### src/rtl/hazard_scoreboard_if.sv
// Decode-side handshake between fetch/decode and the hazard scoreboard.
// master = decode stage driving the instruction, slave = scoreboard.
interface hazard_scoreboard_if #(
   parameter int RIDX_W = 3,
   parameter int ADDR_W = 16,
   parameter int CNT_W  = 16
);
   logic              issue_valid;
   logic [RIDX_W-1:0] rs_idx;
   logic              rs_used;
   logic [RIDX_W-1:0] rt_idx;
   logic              rt_used;
   logic [RIDX_W-1:0] rd_idx;
   logic              rd_wr;
   logic              is_load;
   logic              is_store;
   logic [ADDR_W-1:0] mem_addr;
   logic              is_ctrl;
   logic              flush;
   logic              stall;
   logic              bubble;
   logic              squash;
   logic [CNT_W-1:0]  stall_cnt;

   modport master (
      output issue_valid, rs_idx, rs_used, rt_idx, rt_used, rd_idx, rd_wr,
             is_load, is_store, mem_addr, is_ctrl, flush,
      input  stall, bubble, squash, stall_cnt
   );

   modport slave (
      input  issue_valid, rs_idx, rs_used, rt_idx, rt_used, rd_idx, rd_wr,
             is_load, is_store, mem_addr, is_ctrl, flush,
      output stall, bubble, squash, stall_cnt
   );
endinterface

### src/rtl/hazard_scoreboard.sv
// Decode-stage hazard scoreboard: shift register of in-flight instructions driving
// PC stall, ID/EX bubble and branch-shadow squash, plus a saturating stall counter.
module hazard_scoreboard #(
   parameter int RIDX_W    = 3,
   parameter int DEPTH     = 4,
   parameter int FWD_EN    = 0,
   parameter int ADDR_W    = 16,
   parameter int MEM_WIN   = 2,
   parameter int BR_SHADOW = 1,
   parameter int CNT_W     = 16
) (
   input logic                clk,
   input logic                rst_n,
   hazard_scoreboard_if.slave bus
);
   localparam int SH_W = (BR_SHADOW > 0) ? $clog2(BR_SHADOW + 1) : 1;

   typedef struct packed {
      logic              valid;
      logic [RIDX_W-1:0] rd;
      logic              rd_wr;
      logic              load;
      logic              store;
      logic [ADDR_W-1:0] addr;
   } entry_t;

   entry_t            sb [DEPTH];
   entry_t            issue_entry;
   logic [SH_W-1:0]   shadow;
   logic [CNT_W-1:0]  stall_cnt_q;
   logic              reg_haz;
   logic              mem_haz;
   logic              squash_c;
   logic              stall_c;
   logic              accept;

   // In forwarding mode only a load sitting in entry 0 can't be bypassed in time.
   always_comb begin
      reg_haz = 1'b0;
      mem_haz = 1'b0;
      for (int k = 0; k < DEPTH; k++) begin
         if (sb[k].valid && sb[k].rd_wr && ((FWD_EN == 0) || (k == 0 && sb[k].load))) begin
            if (bus.rs_used && (sb[k].rd == bus.rs_idx)) reg_haz = 1'b1;
            if (bus.rt_used && (sb[k].rd == bus.rt_idx)) reg_haz = 1'b1;
         end
         if ((k < MEM_WIN) && bus.is_load && sb[k].valid && sb[k].store &&
             (sb[k].addr == bus.mem_addr))
            mem_haz = 1'b1;
      end
   end

   always_comb begin
      squash_c = bus.issue_valid && (shadow != '0) && !bus.flush;
      stall_c  = bus.issue_valid && !squash_c && !bus.flush && (reg_haz || mem_haz);
      accept   = bus.issue_valid && !stall_c && !squash_c && !bus.flush;
   end

   always_comb begin
      issue_entry       = '0;
      issue_entry.valid = 1'b1;
      issue_entry.rd    = bus.rd_idx;
      issue_entry.rd_wr = bus.rd_wr;
      issue_entry.load  = bus.is_load;
      issue_entry.store = bus.is_store;
      issue_entry.addr  = bus.mem_addr;
   end

   assign bus.stall     = stall_c;
   assign bus.squash    = squash_c;
   assign bus.bubble    = stall_c || squash_c;
   assign bus.stall_cnt = stall_cnt_q;

   always_ff @(posedge clk or negedge rst_n) begin
      if (!rst_n) begin
         for (int k = 0; k < DEPTH; k++) sb[k] <= '0;
         shadow      <= '0;
         stall_cnt_q <= '0;
      end else begin
         sb[0] <= accept ? issue_entry : '0;
         for (int k = 1; k < DEPTH; k++) sb[k] <= bus.flush ? '0 : sb[k-1];

         // A stalled branch only opens its shadow once it is actually accepted.
         if (bus.flush)
            shadow <= '0;
         else if (accept && bus.is_ctrl)
            shadow <= SH_W'(BR_SHADOW);
         else if (shadow != '0)
            shadow <= shadow - 1'b1;

         if (stall_c && (stall_cnt_q != '1))
            stall_cnt_q <= stall_cnt_q + 1'b1;
      end
   end
endmodule

### src/flat_wrapper.sv
// flat-port wrapper written by rule: the top's interface ports become plain ports
module hazard_scoreboard_flat 
#(
   parameter int RIDX_W    = 3,
   parameter int DEPTH     = 4,
   parameter int FWD_EN    = 0,
   parameter int ADDR_W    = 16,
   parameter int MEM_WIN   = 2,
   parameter int BR_SHADOW = 1,
   parameter int CNT_W     = 16
)
  (clk, rst_n, bus_issue_valid, bus_rs_idx, bus_rs_used, bus_rt_idx, bus_rt_used, bus_rd_idx, bus_rd_wr, bus_is_load, bus_is_store, bus_mem_addr, bus_is_ctrl, bus_flush, bus_stall, bus_bubble, bus_squash, bus_stall_cnt);
  hazard_scoreboard_if #(.RIDX_W(RIDX_W), .ADDR_W(ADDR_W), .CNT_W(CNT_W)) bus_i ();
  input logic clk;
  input logic rst_n;
  input wire logic [$bits(bus_i.issue_valid)-1:0] bus_issue_valid;
  input wire logic [$bits(bus_i.rs_idx)-1:0] bus_rs_idx;
  input wire logic [$bits(bus_i.rs_used)-1:0] bus_rs_used;
  input wire logic [$bits(bus_i.rt_idx)-1:0] bus_rt_idx;
  input wire logic [$bits(bus_i.rt_used)-1:0] bus_rt_used;
  input wire logic [$bits(bus_i.rd_idx)-1:0] bus_rd_idx;
  input wire logic [$bits(bus_i.rd_wr)-1:0] bus_rd_wr;
  input wire logic [$bits(bus_i.is_load)-1:0] bus_is_load;
  input wire logic [$bits(bus_i.is_store)-1:0] bus_is_store;
  input wire logic [$bits(bus_i.mem_addr)-1:0] bus_mem_addr;
  input wire logic [$bits(bus_i.is_ctrl)-1:0] bus_is_ctrl;
  input wire logic [$bits(bus_i.flush)-1:0] bus_flush;
  output wire logic [$bits(bus_i.stall)-1:0] bus_stall;
  output wire logic [$bits(bus_i.bubble)-1:0] bus_bubble;
  output wire logic [$bits(bus_i.squash)-1:0] bus_squash;
  output wire logic [$bits(bus_i.stall_cnt)-1:0] bus_stall_cnt;
  assign bus_i.issue_valid = bus_issue_valid;
  assign bus_i.rs_idx = bus_rs_idx;
  assign bus_i.rs_used = bus_rs_used;
  assign bus_i.rt_idx = bus_rt_idx;
  assign bus_i.rt_used = bus_rt_used;
  assign bus_i.rd_idx = bus_rd_idx;
  assign bus_i.rd_wr = bus_rd_wr;
  assign bus_i.is_load = bus_is_load;
  assign bus_i.is_store = bus_is_store;
  assign bus_i.mem_addr = bus_mem_addr;
  assign bus_i.is_ctrl = bus_is_ctrl;
  assign bus_i.flush = bus_flush;
  assign bus_stall = bus_i.stall;
  assign bus_bubble = bus_i.bubble;
  assign bus_squash = bus_i.squash;
  assign bus_stall_cnt = bus_i.stall_cnt;
  hazard_scoreboard #(.RIDX_W(RIDX_W), .DEPTH(DEPTH), .FWD_EN(FWD_EN), .ADDR_W(ADDR_W), .MEM_WIN(MEM_WIN), .BR_SHADOW(BR_SHADOW), .CNT_W(CNT_W)) u_core (.clk(clk), .rst_n(rst_n), .bus(bus_i));
endmodule
### config.mk
export PLATFORM = asap7
export DESIGN_NAME = hazard_scoreboard_flat
export DESIGN_NICKNAME = d
export VERILOG_FILES = /design/src/rtl/hazard_scoreboard_if.sv /design/src/rtl/hazard_scoreboard.sv /design/src/flat_wrapper.sv
export SDC_FILE = /design/constraint.sdc
export NUM_CORES = 1
export LEC_CHECK = 0
export BUFFER_PORTS_ARGS = -buffer_cell BUFx4_ASAP7_75t_R
export CORE_UTILIZATION = 50
export CORNER = BC
export CTS_CLUSTER_SIZE = 12
export DETAILED_ROUTE_END_ITERATION = 10
export PLACE_DENSITY = 0.77
export SYNTH_ARGS = -nofsm -noshare
export SYNTH_HDL_FRONTEND = slang
export SYNTH_SLANG_ARGS = --single-unit
### constraint.sdc
# times in ps, capacitances in fF
create_clock -name clk -period 270 [get_ports clk]
set_input_delay 13.5 -clock clk [delete_from_list [all_inputs] [get_ports clk]]
set_output_delay 13.5 -clock clk [all_outputs]
set_load 5 [all_outputs]
### asap7_excerpts/config.mk
# Some lines of asap7/config.mk
# A value set with ?= is a default, which the design's own settings replace.
export DONT_USE_CELLS          = *x1p*_ASAP7* *xp*_ASAP7*
export DONT_USE_CELLS          += SDF* ICG*
export MIN_ROUTING_LAYER       ?= M2
export MIN_CLK_ROUTING_LAYER   ?= M4
export MAX_ROUTING_LAYER       ?= M7
### asap7_excerpts/tech.lef
# Some lines of asap7/lef/asap7_tech_1x_201209.lef
LAYER M2
  TYPE ROUTING ;
  DIRECTION HORIZONTAL ;
  WIDTH 0.018 ;
  PITCH 0.045 0.036 ;
END M2
LAYER M3
  TYPE ROUTING ;
  DIRECTION VERTICAL ;
  PITCH 0.036 ;
  WIDTH 0.018 ;
END M3
LAYER M4
  TYPE ROUTING ;
  DIRECTION HORIZONTAL ;
  PITCH 0.048 ;
  WIDTH 0.024 ;
END M4
LAYER M5
  TYPE ROUTING ;
  DIRECTION VERTICAL ;
  PITCH 0.048 ;
  WIDTH 0.024 ;
END M5
LAYER M6
  TYPE ROUTING ;
  DIRECTION HORIZONTAL ;
  PITCH 0.064 ;
  WIDTH 0.032 ;
END M6
LAYER M7
  TYPE ROUTING ;
  DIRECTION VERTICAL ;
  PITCH 0.064 ;
  WIDTH 0.032 ;
  TYPE ROUTING ;
  DIRECTION VERTICAL ;
END M7
# Some lines of asap7/lef/asap7sc7p5t_28_R_1x_220121a.lef
SITE asap7sc7p5t
  CLASS CORE ;
  SIZE 0.054 BY 0.270 ;
END asap7sc7p5t
### asap7_excerpts/setRC.tcl
# Some lines of asap7/setRC.tcl
# Resistance in kohm and capacitance in fF, per um of wire. Final timing uses extracted values instead.
set_layer_rc -layer M2 -resistance 4.62311E-02 -capacitance 1.84542E-01
set_layer_rc -layer M3 -resistance 3.63251E-02 -capacitance 1.53955E-01
set_layer_rc -layer M4 -resistance 2.03083E-02 -capacitance 1.89434E-01
set_layer_rc -layer M5 -resistance 1.93005E-02 -capacitance 1.71593E-01
set_layer_rc -layer M6 -resistance 1.18619E-02 -capacitance 1.76146E-01
set_layer_rc -layer M7 -resistance 1.25311E-02 -capacitance 1.47030E-01
set_wire_rc -signal -resistance 3.23151E-02 -capacitance 1.73323E-01
set_wire_rc -clock -resistance 5.13971E-02 -capacitance 1.44549E-01
### asap7_excerpts/cells.lib
/* Parts of the Liberty data used for synthesis and timing (excerpt, values as in the source).
   Cells: for some kinds of gate, the type with the most instances after synthesis (run 1). Some
   cells of the worst setup path after layout (run 1) are included. Delay tables are given for some
   arcs of that path. Further tables are examples, with their first few index points only. All files
   have the units and conditions of the first. Other cells, attributes and tables are omitted. */
/* asap7/lib/NLDM/asap7sc7p5t_INVBUF_RVT_FF_nldm_220122.lib.gz */
library (asap7sc7p5t_INVBUF_RVT_FF_nldm_211120) {
  delay_model : table_lookup;
  capacitive_load_unit (1,ff);
  leakage_power_unit : "1pW";
  time_unit : "1ps";
  voltage_unit : "1V";
  nom_temperature : 0;
  nom_voltage : 0.77;
  operating_conditions (PVT_0P77V_0C) {
    process : 1;
    temperature : 0;
    voltage : 0.77;
  }
  lu_table_template (delay_template_7x7_x1) {
    variable_1 : input_net_transition;
    variable_2 : total_output_net_capacitance;
  }
  cell (BUFx6f_ASAP7_75t_R) {
    area : 0.1458;
    pin (Y) {
      direction : output;
      function : "A";
      max_capacitance : 184.32;
      timing () {
        related_pin : "A";
        timing_sense : positive_unate;
        timing_type : combinational;
        cell_rise (delay_template_7x7_x1) {
          index_1 ("5, 10, 20, 40, 80, 160, 320");
          index_2 ("2.88, 5.76, 11.52, 23.04, 46.08, 92.16, 184.32");
          values ( \
            "11.1796, 12.8783, 15.8158, 21.211, 31.6714, 52.4367, 93.878", \
            "12.7552, 14.4453, 17.3573, 22.7503, 33.1754, 54.0266, 95.4381", \
            "15.2904, 17.0001, 19.9247, 25.3504, 35.7968, 56.5456, 97.9057", \
            "18.7636, 20.5212, 23.5191, 28.9429, 39.4394, 60.216, 101.649", \
            "23.2679, 25.1298, 28.2278, 33.6601, 44.03, 64.9119, 106.453", \
            "28.7549, 30.8306, 34.1025, 39.6278, 50.11, 70.8639, 112.367", \
            "34.8474, 37.2272, 40.9109, 46.8083, 57.3144, 77.7961, 119.399" \
          );
        }
      }
    }
    pin (A) {
      direction : input;
      capacitance : 1.33316;
    }
  }
}
/* asap7/lib/NLDM/asap7sc7p5t_SIMPLE_RVT_FF_nldm_211120.lib.gz */
library (asap7sc7p5t_SIMPLE_RVT_FF_nldm_250407) {
  lu_table_template (delay_template_7x7) {
    variable_1 : input_net_transition;
    variable_2 : total_output_net_capacitance;
  }
  power_lut_template (power_template_7x7) {
    variable_1 : input_transition_time;
    variable_2 : total_output_net_capacitance;
  }
  cell (NOR2x1_ASAP7_75t_R) {
    area : 0.08748;
    cell_leakage_power : 45.8729;
    leakage_power () {
      value : 45.8729;
    }
    pin (Y) {
      direction : output;
      function : "(!A * !B)";
      max_capacitance : 46.08;
    }
    pin (A) {
      direction : input;
      capacitance : 1.08944;
    }
    pin (B) {
      direction : input;
      capacitance : 1.10419;
    }
  }
  cell (OR4x1_ASAP7_75t_R) {
    area : 0.10206;
    pin (Y) {
      direction : output;
      function : "(A) + (B) + (C) + (D)";
      max_capacitance : 46.08;
      timing () {
        related_pin : "C";
        timing_sense : positive_unate;
        timing_type : combinational;
        cell_fall (delay_template_7x7) {
          index_1 ("5, 10, 20, 40, 80, 160, 320");
          index_2 ("0.72, 1.44, 2.88, 5.76, 11.52, 23.04, 46.08");
          values ( \
            "25.011, 27.8934, 32.5978, 40.5182, 54.6336, 81.568, 134.871", \
            "25.9044, 28.7735, 33.4832, 41.4054, 55.5268, 82.4623, 135.765", \
            "27.6714, 30.5369, 35.2469, 43.1719, 57.2928, 84.2386, 137.544", \
            "30.6466, 33.6204, 38.3894, 46.3987, 60.5524, 87.5018, 140.802", \
            "35.292, 38.3431, 43.2666, 51.441, 65.8672, 92.9728, 146.29", \
            "43.4682, 46.7068, 51.8352, 60.2463, 74.8031, 102.075, 155.58", \
            "58.0273, 61.5575, 67.1063, 75.9418, 90.8791, 118.162, 171.656" \
          );
        }
      }
    }
    pin (A) {
      direction : input;
      capacitance : 0.65693;
    }
    pin (B) {
      direction : input;
      capacitance : 0.613645;
    }
    pin (C) {
      direction : input;
      capacitance : 0.612334;
    }
    pin (D) {
      direction : input;
      capacitance : 0.630443;
    }
  }
  cell (XNOR2x2_ASAP7_75t_R) {
    area : 0.16038;
    cell_leakage_power : 154.365;
    leakage_power () {
      value : 154.365;
    }
    pin (Y) {
      direction : output;
      function : "(A * B) + (!A * !B)";
      max_capacitance : 92.16;
      internal_power () {
        related_pin : "B";
        rise_power (power_template_7x7) {
          index_1 ("5, 10, 20");
          index_2 ("1.44, 2.88, 5.76");
          values ( \
            "1.28126, 1.30148, 1.31864", \
            "1.26902, 1.28803, 1.30624", \
            "1.2616, 1.28099, 1.29937" \
          );
        }
      }
    }
    pin (A) {
      direction : input;
      capacitance : 1.08224;
    }
    pin (B) {
      direction : input;
      capacitance : 1.01434;
    }
  }
}
/* asap7/lib/NLDM/asap7sc7p5t_SEQ_RVT_FF_nldm_220123.lib */
library (asap7sc7p5t_SEQ_RVT_FF_nldm_220123) {
  lu_table_template (delay_template_7x7) {
    variable_1 : input_net_transition;
    variable_2 : total_output_net_capacitance;
  }
  power_lut_template (passive_power_template_7x1) {
    variable_1 : input_transition_time;
  }
  cell (DFFASRHQNx1_ASAP7_75t_R) {
    area : 0.37908;
    leakage_power () {
      value : 190.671;
    }
    pin (QN) {
      direction : output;
      function : "IQN";
      max_capacitance : 46.08;
      timing () {
        related_pin : "CLK";
        timing_sense : non_unate;
        timing_type : rising_edge;
        cell_rise (delay_template_7x7) {
          index_1 ("5, 10, 20, 40, 80, 160, 320");
          index_2 ("0.72, 1.44, 2.88, 5.76, 11.52, 23.04, 46.08");
          values ( \
            "36.9439, 40.4758, 46.3054, 55.9834, 72.4464, 103.23, 163.707", \
            "38.459, 42.001, 47.8334, 57.5094, 74.0094, 104.727, 165.441", \
            "41.1668, 44.7092, 50.5411, 60.2201, 76.7139, 107.432, 168.159", \
            "45.1073, 48.6359, 54.4694, 64.1477, 80.6348, 111.372, 172.001", \
            "50.24, 53.786, 59.6159, 69.2883, 85.7843, 116.456, 177.253", \
            "56.9003, 60.432, 66.263, 75.9417, 92.3965, 123.158, 183.723", \
            "64.9872, 68.507, 74.3301, 83.9773, 100.474, 131.281, 191.669" \
          );
        }
      }
    }
    pin (CLK) {
      direction : input;
      capacitance : 0.503152;
      internal_power () {
        when : "(!D * !RESETN * !SETN * !QN)";
        rise_power (passive_power_template_7x1) {
          index_1 ("5, 10");
          values ( \
            "0.3345, 0.32966" \
          );
        }
      }
    }
    pin (D) {
      direction : input;
      capacitance : 0.623429;
    }
    pin (RESETN) {
      direction : input;
      capacitance : 0.802909;
    }
    pin (SETN) {
      direction : input;
      capacitance : 1.16446;
    }
    ff (IQN,IQNN) {
      clear : "!SETN";
      clocked_on : "CLK";
      next_state : "!D";
      preset : "!RESETN";
    }
  }
}
# The excerpt's cells in the synthesized netlist (run 1)
[synth_cells_by_type]
columns = ["cell", "count", "area_um2"]
rows = [
  ["DFFASRHQNx1", 71, 26.915],
  ["XNOR2x2", 53, 8.500],
  ["NOR2x1", 33, 2.887],
  ["OR4x1", 16, 1.633],
  ["BUFx6f", 3, 0.437],
  ["types not in the excerpt (20)", 117, 11.562],
  ["total", 293, 51.934],
]

# Cell delays on the worst setup path of the routed design (run 1)
# Extracted parasitics: loads include the wires, and delays are computed at the effective capacitance, not at the whole load.
[layout_launch]
kind = "register to output"
launch_clk_at_ps = 45.7
[layout_arcs]
columns = ["cell", "pins", "edge_in_out", "wire_delay_in_ps", "in_slew_ps", "fanout", "output_load_fF", "arc_delay_ps"]
rows = [
  ["DFFASRHQNx1", "CLK -> QN", "rise -> rise", 0.0, 26.9, 2, 2.22, 49.2],
  ["XNOR2x2", "B -> Y", "rise -> fall", 0.1, 23.5, 1, 0.69, 26.8],
  ["OR4x1", "C -> Y", "fall -> fall", 0.1, 6.6, 1, 1.15, 27.0],
  ["OR5x1", "A -> Y", "fall -> fall", 0.2, 12.2, 1, 0.83, 26.8],
  ["OA33x2", "B2 -> Y", "fall -> fall", 0.1, 11.8, 2, 1.97, 28.3],
  ["AND2x4", "B -> Y", "fall -> fall", 0.2, 13.6, 2, 3.43, 16.3],
  ["NOR2x2", "A -> Y", "fall -> rise", 0.7, 8.6, 2, 1.69, 8.0],
  ["OR2x2", "B -> Y", "rise -> rise", 0.2, 20.6, 1, 1.54, 18.1],
  ["BUFx6f", "A -> Y", "rise -> rise", 0.1, 8.3, 1, 5.27, 13.4],
]
[layout_path_end]
t_arrival_ps = 261.8
t_required_ps = 256.5
slack_ps = -5.3

==> results.py, run 1 <==
metrics = {
    "place": {
        "gp_congestion": 0.509,
        "place_area_sq_um": 61.9,
        "place.detailed.hpwl_um": 654,
        "portBuffers": 53,
    },
    "grt": {
        "grt-ovfl-total": 0,
        "grt_pass1_vias": 3289,
        "grt_pass1_wl_um": 1530,
        "globalRouteTotalUtil_pct": 7.93,
        "grt_max_degree": 72,
    },
    "routing": {
        "drt_wl_total_um": 939,
        "wl_per_cell_um": 1.70,
        "ant_nets": 0,
        "drtIter0Drc": 100,
        "via_count": 3383,
        "drt-vias-per-instance": 6.14,
        "drtPass1Iterations": 4,
        "drc": 0,
    },
    "logic_synthesis": {
        "yosysTopAreaCellShare_pct": 51.8,
        "synth_ff_type": "DFFASRHQNx1",
        "yosys.area.top_type": "DFFASRHQNx1",
        "syn_area_per_cell_sq_um": 0.177,
        "syn_area_sq_um": 51.9,
        "synth_seq_cells": 71,
        "syn_inst": 293,
        "ys_async_sr_fraction_pct": 100,
        "yosysSeqAreaShare_pct": 51.8,
        "yosysWarnings": 1,
        "synth.area.top_cells": "DFFASRHQNx1 52%, XNOR2x2 16%, NOR2x1 5.6%",
        "netlist_top_cells_count": "71 x DFFASRHQNx1, 53 x XNOR2x2, 33 x NOR2x1",
        "ys_types": 25,
        "synth_most_common_cell": "DFFASRHQNx1",
    },
    "critical_path": {
        "worstSetupStartpointType": "register",
        "reg2reg_slack_ps": -1,
        "cp-end-kind": "output pin",
        "path_class": "reg2out",
        "worst_ep_arrival_time_ps": 262,
        "cp.required_ps": 257,
        "crit_fanout": 2,
    },
    "finish": {
        "regArea_sq_um": 26.9,
        "fin_area_sq_um": 68.0,
        "insertedDiodeCount": 0,
        "num-fill-cells": 474,
        "multi_input_area_sq_um": 23.3,
        "drive_gt1_share_pct": 42.8,
        "nets": 507,
        "area_delta_synth_final_pct": 30.9,
    },
    "pwr": {
        "p_leak_uw": 0.0344,
        "vdd_drop_max_mv": 3.57,
        "p_total_uw": 710,
        "power.density_nw_per_um2": 10400,
    },
    "timing": {
        "setup_violations": 2,
        "period_share_pct": 102,
        "finClkSkew_ps": 4.34,
        "finalCriticalPeriod_ps": 275,
        "max_slew_margin_pct": 50.6,
        "fmax_mhz": 3630,
        "hold_slack_ps": -0.875,
        "rsz0062_at_grt": "true",
        "hold_viol": 1,
        "fin_ws_ps": -5.28,
        "slew_viol_final": 0,
        "tightest_slew_ps": 158,
    },
    "clock_network": {
        "clk_pin_slew_ps": 27,
        "cts_tree": "done",
        "clk_path_buf_depth": 2,
        "cts_made_buffers": 9,
        "htree_num_levels": 3,
        "clock_latency_ps": 47,
        "clock_sinks": 71,
        "clockRootBuffer": "BUFx2",
    },
    "floorplan": {
        "core_area_sq_um": 101,
        "die_x_um": 12.2,
        "die_y_um": 12.2,
        "boundaryPins": 54,
        "fp-row-count": 37,
        "initial_core_util_pct": 51.2,
        "fp.dieArea_sq_um": 149,
    },
    "min_path": {
        "min_path_type": "in2async",
    },
    "run_status": {
        "violations": "negative hold slack, negative setup slack",
        "status": "finished with violations",
    },
    "run": {
        "cap_violations": 0,
    },
}
report_power, final:
group | leakage, uW | switching, uW | internal (uW)
Clock | 0.00141 | 145 | 143
Combinational | 0.0257 | 71.3 | 83.7
Sequential | 0.00731 | 12.2 | 255
cell type report:
class,count,share of cell area [%]
tie cells,71,4.57
well taps,74,3.17
clock inverters,3,0.365
clock buffers,13,2.25
inverters,22,1.42
repair buffers,109,14.3
multi-input cells,188,34.3
flip-flops and latches,71,39.6
metrics by stage:
step                setup slack, ps  TNS (ps)  utilization [%]  instances
global route                  -14.1     -30.1             67.0        551
detailed placement             4.32         0             61.0        483
floorplan                      11.4         0                -        363
CTS                           -5.72     -5.72             66.4        546
finish                        -5.28     -6.28             67.0        551
global placement               6.02         0             61.0        483
state kept, by name, summed over array words and instances, names as in the netlist:
name / count
u_core.bus.stall_cnt: 16
u_core.shadow: 1
u_core.sb: 54
placed cells by master (no fill, tap or decap):
cell         instances
NOR2x1              32
XNOR2x1             15
XNOR2x2             53
INVx3                1
BUFx2               55
INVx1               22
OA33x2               1
BUFx3                9
BUFx4               52
OAI22x1              1
TIEHIx1             71
BUFx8                1
OR3x4                2
INVx4                2
AO21x1               5
AND4x1               1
NOR2x2               1
OA21x2               1
NOR3x1               1
OR3x1                3
BUFx12               3
AND2x4               1
OR4x1               16
AO221x1              1
OR5x1                9
DFFASRHQNx1         71
AND3x1              25
OR4x2                9
NOR3x2               2
BUFx6f               2
OR3x2                4
OR2x2                5
critical path, cell delays in order, from the launching register on:
cell,delay [ps]
DFFASRHQNx1,49
XNOR2x2,27
OR4x1,27
OR5x1,27
OA33x2,28
AND2x4,16
NOR2x2,8
OR2x2,18
BUFx6f,13
path summary, 6_finish.rpt:
path,startpoint,end,cells after the start
max,u_core.sb[77],bus_bubble,8
min in group clk,bus_rd_idx[0],u_core.sb[88],4
max reg2reg,u_core.sb[77],u_core.bus.stall_cnt[2],8
min,rst_n,u_core.sb[74],3
max in group asynchronous,rst_n,u_core.sb[45],3
min reg2reg,u_core.sb[64],u_core.sb[41],1
cells by family after synthesis:
logic type | share of synthesized area (%)
xor gates and xnor gates | 21.4
other | 0.0842
AOI/OAI and AO/OA | 1.88
and+or+nand+nor | 20.8
buffers and inverters | 3.96
DFF | 51.8
what timing repair did:
action,CTS,global route
resized for setup,6,1
setup endpoints to repair,3,10
pin swaps,3,1
hold buffers,45,1
setup buffers,2,3
hold endpoints to repair,93,2
cloned,0,1
layer usage:
layer / routed length (um) / global-route usage [%] / up-vias
M1: - / - / 1239
M2: 327 / 18.3 / 1885
M3: 478 / 15.7 / 221
M4: 100 / 2.41 / 38
M5: 33 / 2.71 / 0
M6: 0 / 0 / 0
M7: 0 / 0 / -
No activity file was read; power rests on OpenSTA's default activity.
==> run 2, diff against run 1 <==
--- a/config.mk
+++ b/config.mk
@@ -11,6 +11,7 @@
 export CTS_CLUSTER_SIZE = 12
 export DETAILED_ROUTE_END_ITERATION = 10
 export PLACE_DENSITY = 0.77
+export SETUP_SLACK_MARGIN = 2.0
 export SYNTH_ARGS = -nofsm -noshare
 export SYNTH_HDL_FRONTEND = slang
 export SYNTH_SLANG_ARGS = --single-unit
==> results.py, run 2 (synthesis results as in run 1) <==
metrics = {
    "clock_network": {
        "cts_tree": "done",
        "clock_sinks": 71,
        "cts_made_buffers": 9,
        "clk_pin_slew_ps": 27,
        "clockRootBuffer": "BUFx2",
        "clk_path_buf_depth": 2,
        "htree_num_levels": 3,
        "clock_latency_ps": 47,
    },
    "critical_path": {
        "cp-end-kind": "output pin",
        "reg2reg_from": "u_core.sb[77]",
        "path_class": "reg2out",
        "reg2reg_slack_ps": -1,
        "worstSetupStartpointType": "register",
        "r2r_end": "u_core.bus.stall_cnt[2]",
        "crit_fanout": 2,
        "cp.required_ps": 257,
        "worst_ep_arrival_time_ps": 262,
        "r2r_cells": 8,
    },
    "place": {
        "place_area_sq_um": 61.9,
        "gp_congestion": 0.509,
        "dp_cells": 483,
        "dp_slack_ps": 4.32,
        "place.detailed.hpwl_um": 654,
        "portBuffers": 53,
    },
    "finish": {
        "drive_gt1_share_pct": 42.9,
        "regMostFlops": "u_core.sb",
        "largest_reg_flops": 54,
        "post-route-util_pct": 67.1,
        "insertedDiodeCount": 0,
        "fin_area_sq_um": 68.1,
        "nets": 508,
        "final_cell_mix": "71 x DFFASRHQNx1, 71 x TIEHIx1, 55 x BUFx2",
        "instances_no_fill": 552,
        "area_delta_synth_final_pct": 31.1,
    },
    "min_path": {
        "min_path_type": "in2async",
    },
    "floorplan": {
        "initial_core_util_pct": 51.2,
        "die_x_um": 12.2,
        "fp.dieArea_sq_um": 149,
        "die_y_um": 12.2,
        "core_area_sq_um": 101,
        "fp-row-count": 37,
        "boundaryPins": 54,
    },
    "timing": {
        "fin_ws_ps": -5.26,
        "period_share_pct": 102,
        "hold_slack_ps": -0.595,
        "tightest_slew_ps": 160,
        "slew_viol_final": 0,
        "rsz0062_at_grt": "true",
        "max_slew_margin_pct": 50.2,
        "finalCriticalPeriod_ps": 275,
        "fmax_mhz": 3630,
        "setup_tns_ps": -6.28,
        "hold_viol": 1,
        "setup_violations": 2,
        "finClkSkew_ps": 4.34,
    },
    "run_status": {
        "status": "finished with violations",
        "violations": "negative hold slack, negative setup slack",
    },
    "grt": {
        "m4_usage_pct": 2.41,
        "grtUsagem2_pct": 18.3,
        "grt-ovfl-total": 0,
        "grt_max_degree": 72,
        "grt_pass1_vias": 3289,
        "grt_util_m3_pct": 15.7,
        "grt_pass1_wl_um": 1530,
        "globalRouteTotalUtil_pct": 7.93,
        "grt_busiest_layer": "M2",
    },
    "routing": {
        "wl_m3_um": 481,
        "drtIter0Drc": 107,
        "ant_nets": 0,
        "via_count": 3368,
        "drt_wl_total_um": 938,
        "wl_m4_um": 102,
        "m2_length_um": 320,
        "drc": 0,
        "drt-vias-per-instance": 6.10,
        "wl_per_cell_um": 1.70,
        "drtPass1Iterations": 4,
    },
    "run": {
        "cap_violations": 0,
    },
    "pwr": {
        "p_leak_uw": 0.0346,
        "vdd_drop_max_mv": 3.56,
        "power.density_nw_per_um2": 10400,
    },
}
[run 2: changes by cell type in the layout (fill, tap and decap cells not counted), sizes merged]
cell,before,now
BUF,122,123
[run 2: worst max-delay path, cell delays in order, from the launching register on]
cell and delay, ps:
DFFASRHQNx1 49, XNOR2x2 27, OR4x1 27, OR5x1 27, OA33x2 28, AND2x4 16, NOR2x2 8, OR2x2 18
BUFx6f 13
[run 2: layer usage]
layer	vias to the layer above	share of wire, %
M1	1240	-
M6	0	0
M2	1870	34
M7	-	0
M4	38	11
M5	0	3.5
M3	220	51
[run 2: through the flow]
step	hold slack, ps	total power, uW
final	-0.595	710
after global routing	0.466	730
after CTS	0.576	708
after detailed placement	30.2	413
after global placement	30.3	412
after floorplan	-3.40	363
[run 2: cell type report]
cell class                      instances  area (sq um)
Multi-Input combinational cell        188          23.3
Clock buffer                           13          1.53
Clock inverter                          3         0.248
Fill cell                             473          33.3
Inverter                               22         0.962
Sequential cell                        71          26.9
Tie cell                               71          3.11
Timing Repair Buffer                  110          9.83
Tap cell                               74          2.16
[run 2: power breakdown]
| group | switching [uW] | internal [uW] | leakage, uW |
|---|---|---|---|
| clock network | 145 | 143 | 0.00141 |
| logic | 71.3 | 83.7 | 0.0259 |
| registers | 12.2 | 255 | 0.00731 |
| total | 229 | 481 | 0.0346 |
[run 2: what timing repair did]
action                                  4_1_cts  5_1_grt
setup buffers                                 2        4
endpoints found under the hold margin        93        2
hold buffers                                 45        1
pin swaps                                     3        2
gates resized for setup                       6        1
endpoints found under the setup margin        3       11
gates cloned                                  0        1
[run 2: worst max-delay path by stage]
stage | start | end | cells after the start | slack [ps]
after floorplan | u_core.bus.stall_cnt[0] | u_core.bus.stall_cnt[7] | 8 | 11
after global placement | u_core.sb[57] | u_core.bus.stall_cnt[14] | 8 | 6
after detailed placement | u_core.sb[57] | u_core.bus.stall_cnt[14] | 8 | 4
after CTS | u_core.sb[77] | bus_bubble | 8 | -6
after global routing | u_core.sb[77] | bus_bubble | 8 | -14
final | u_core.sb[77] | bus_bubble | 8 | -5
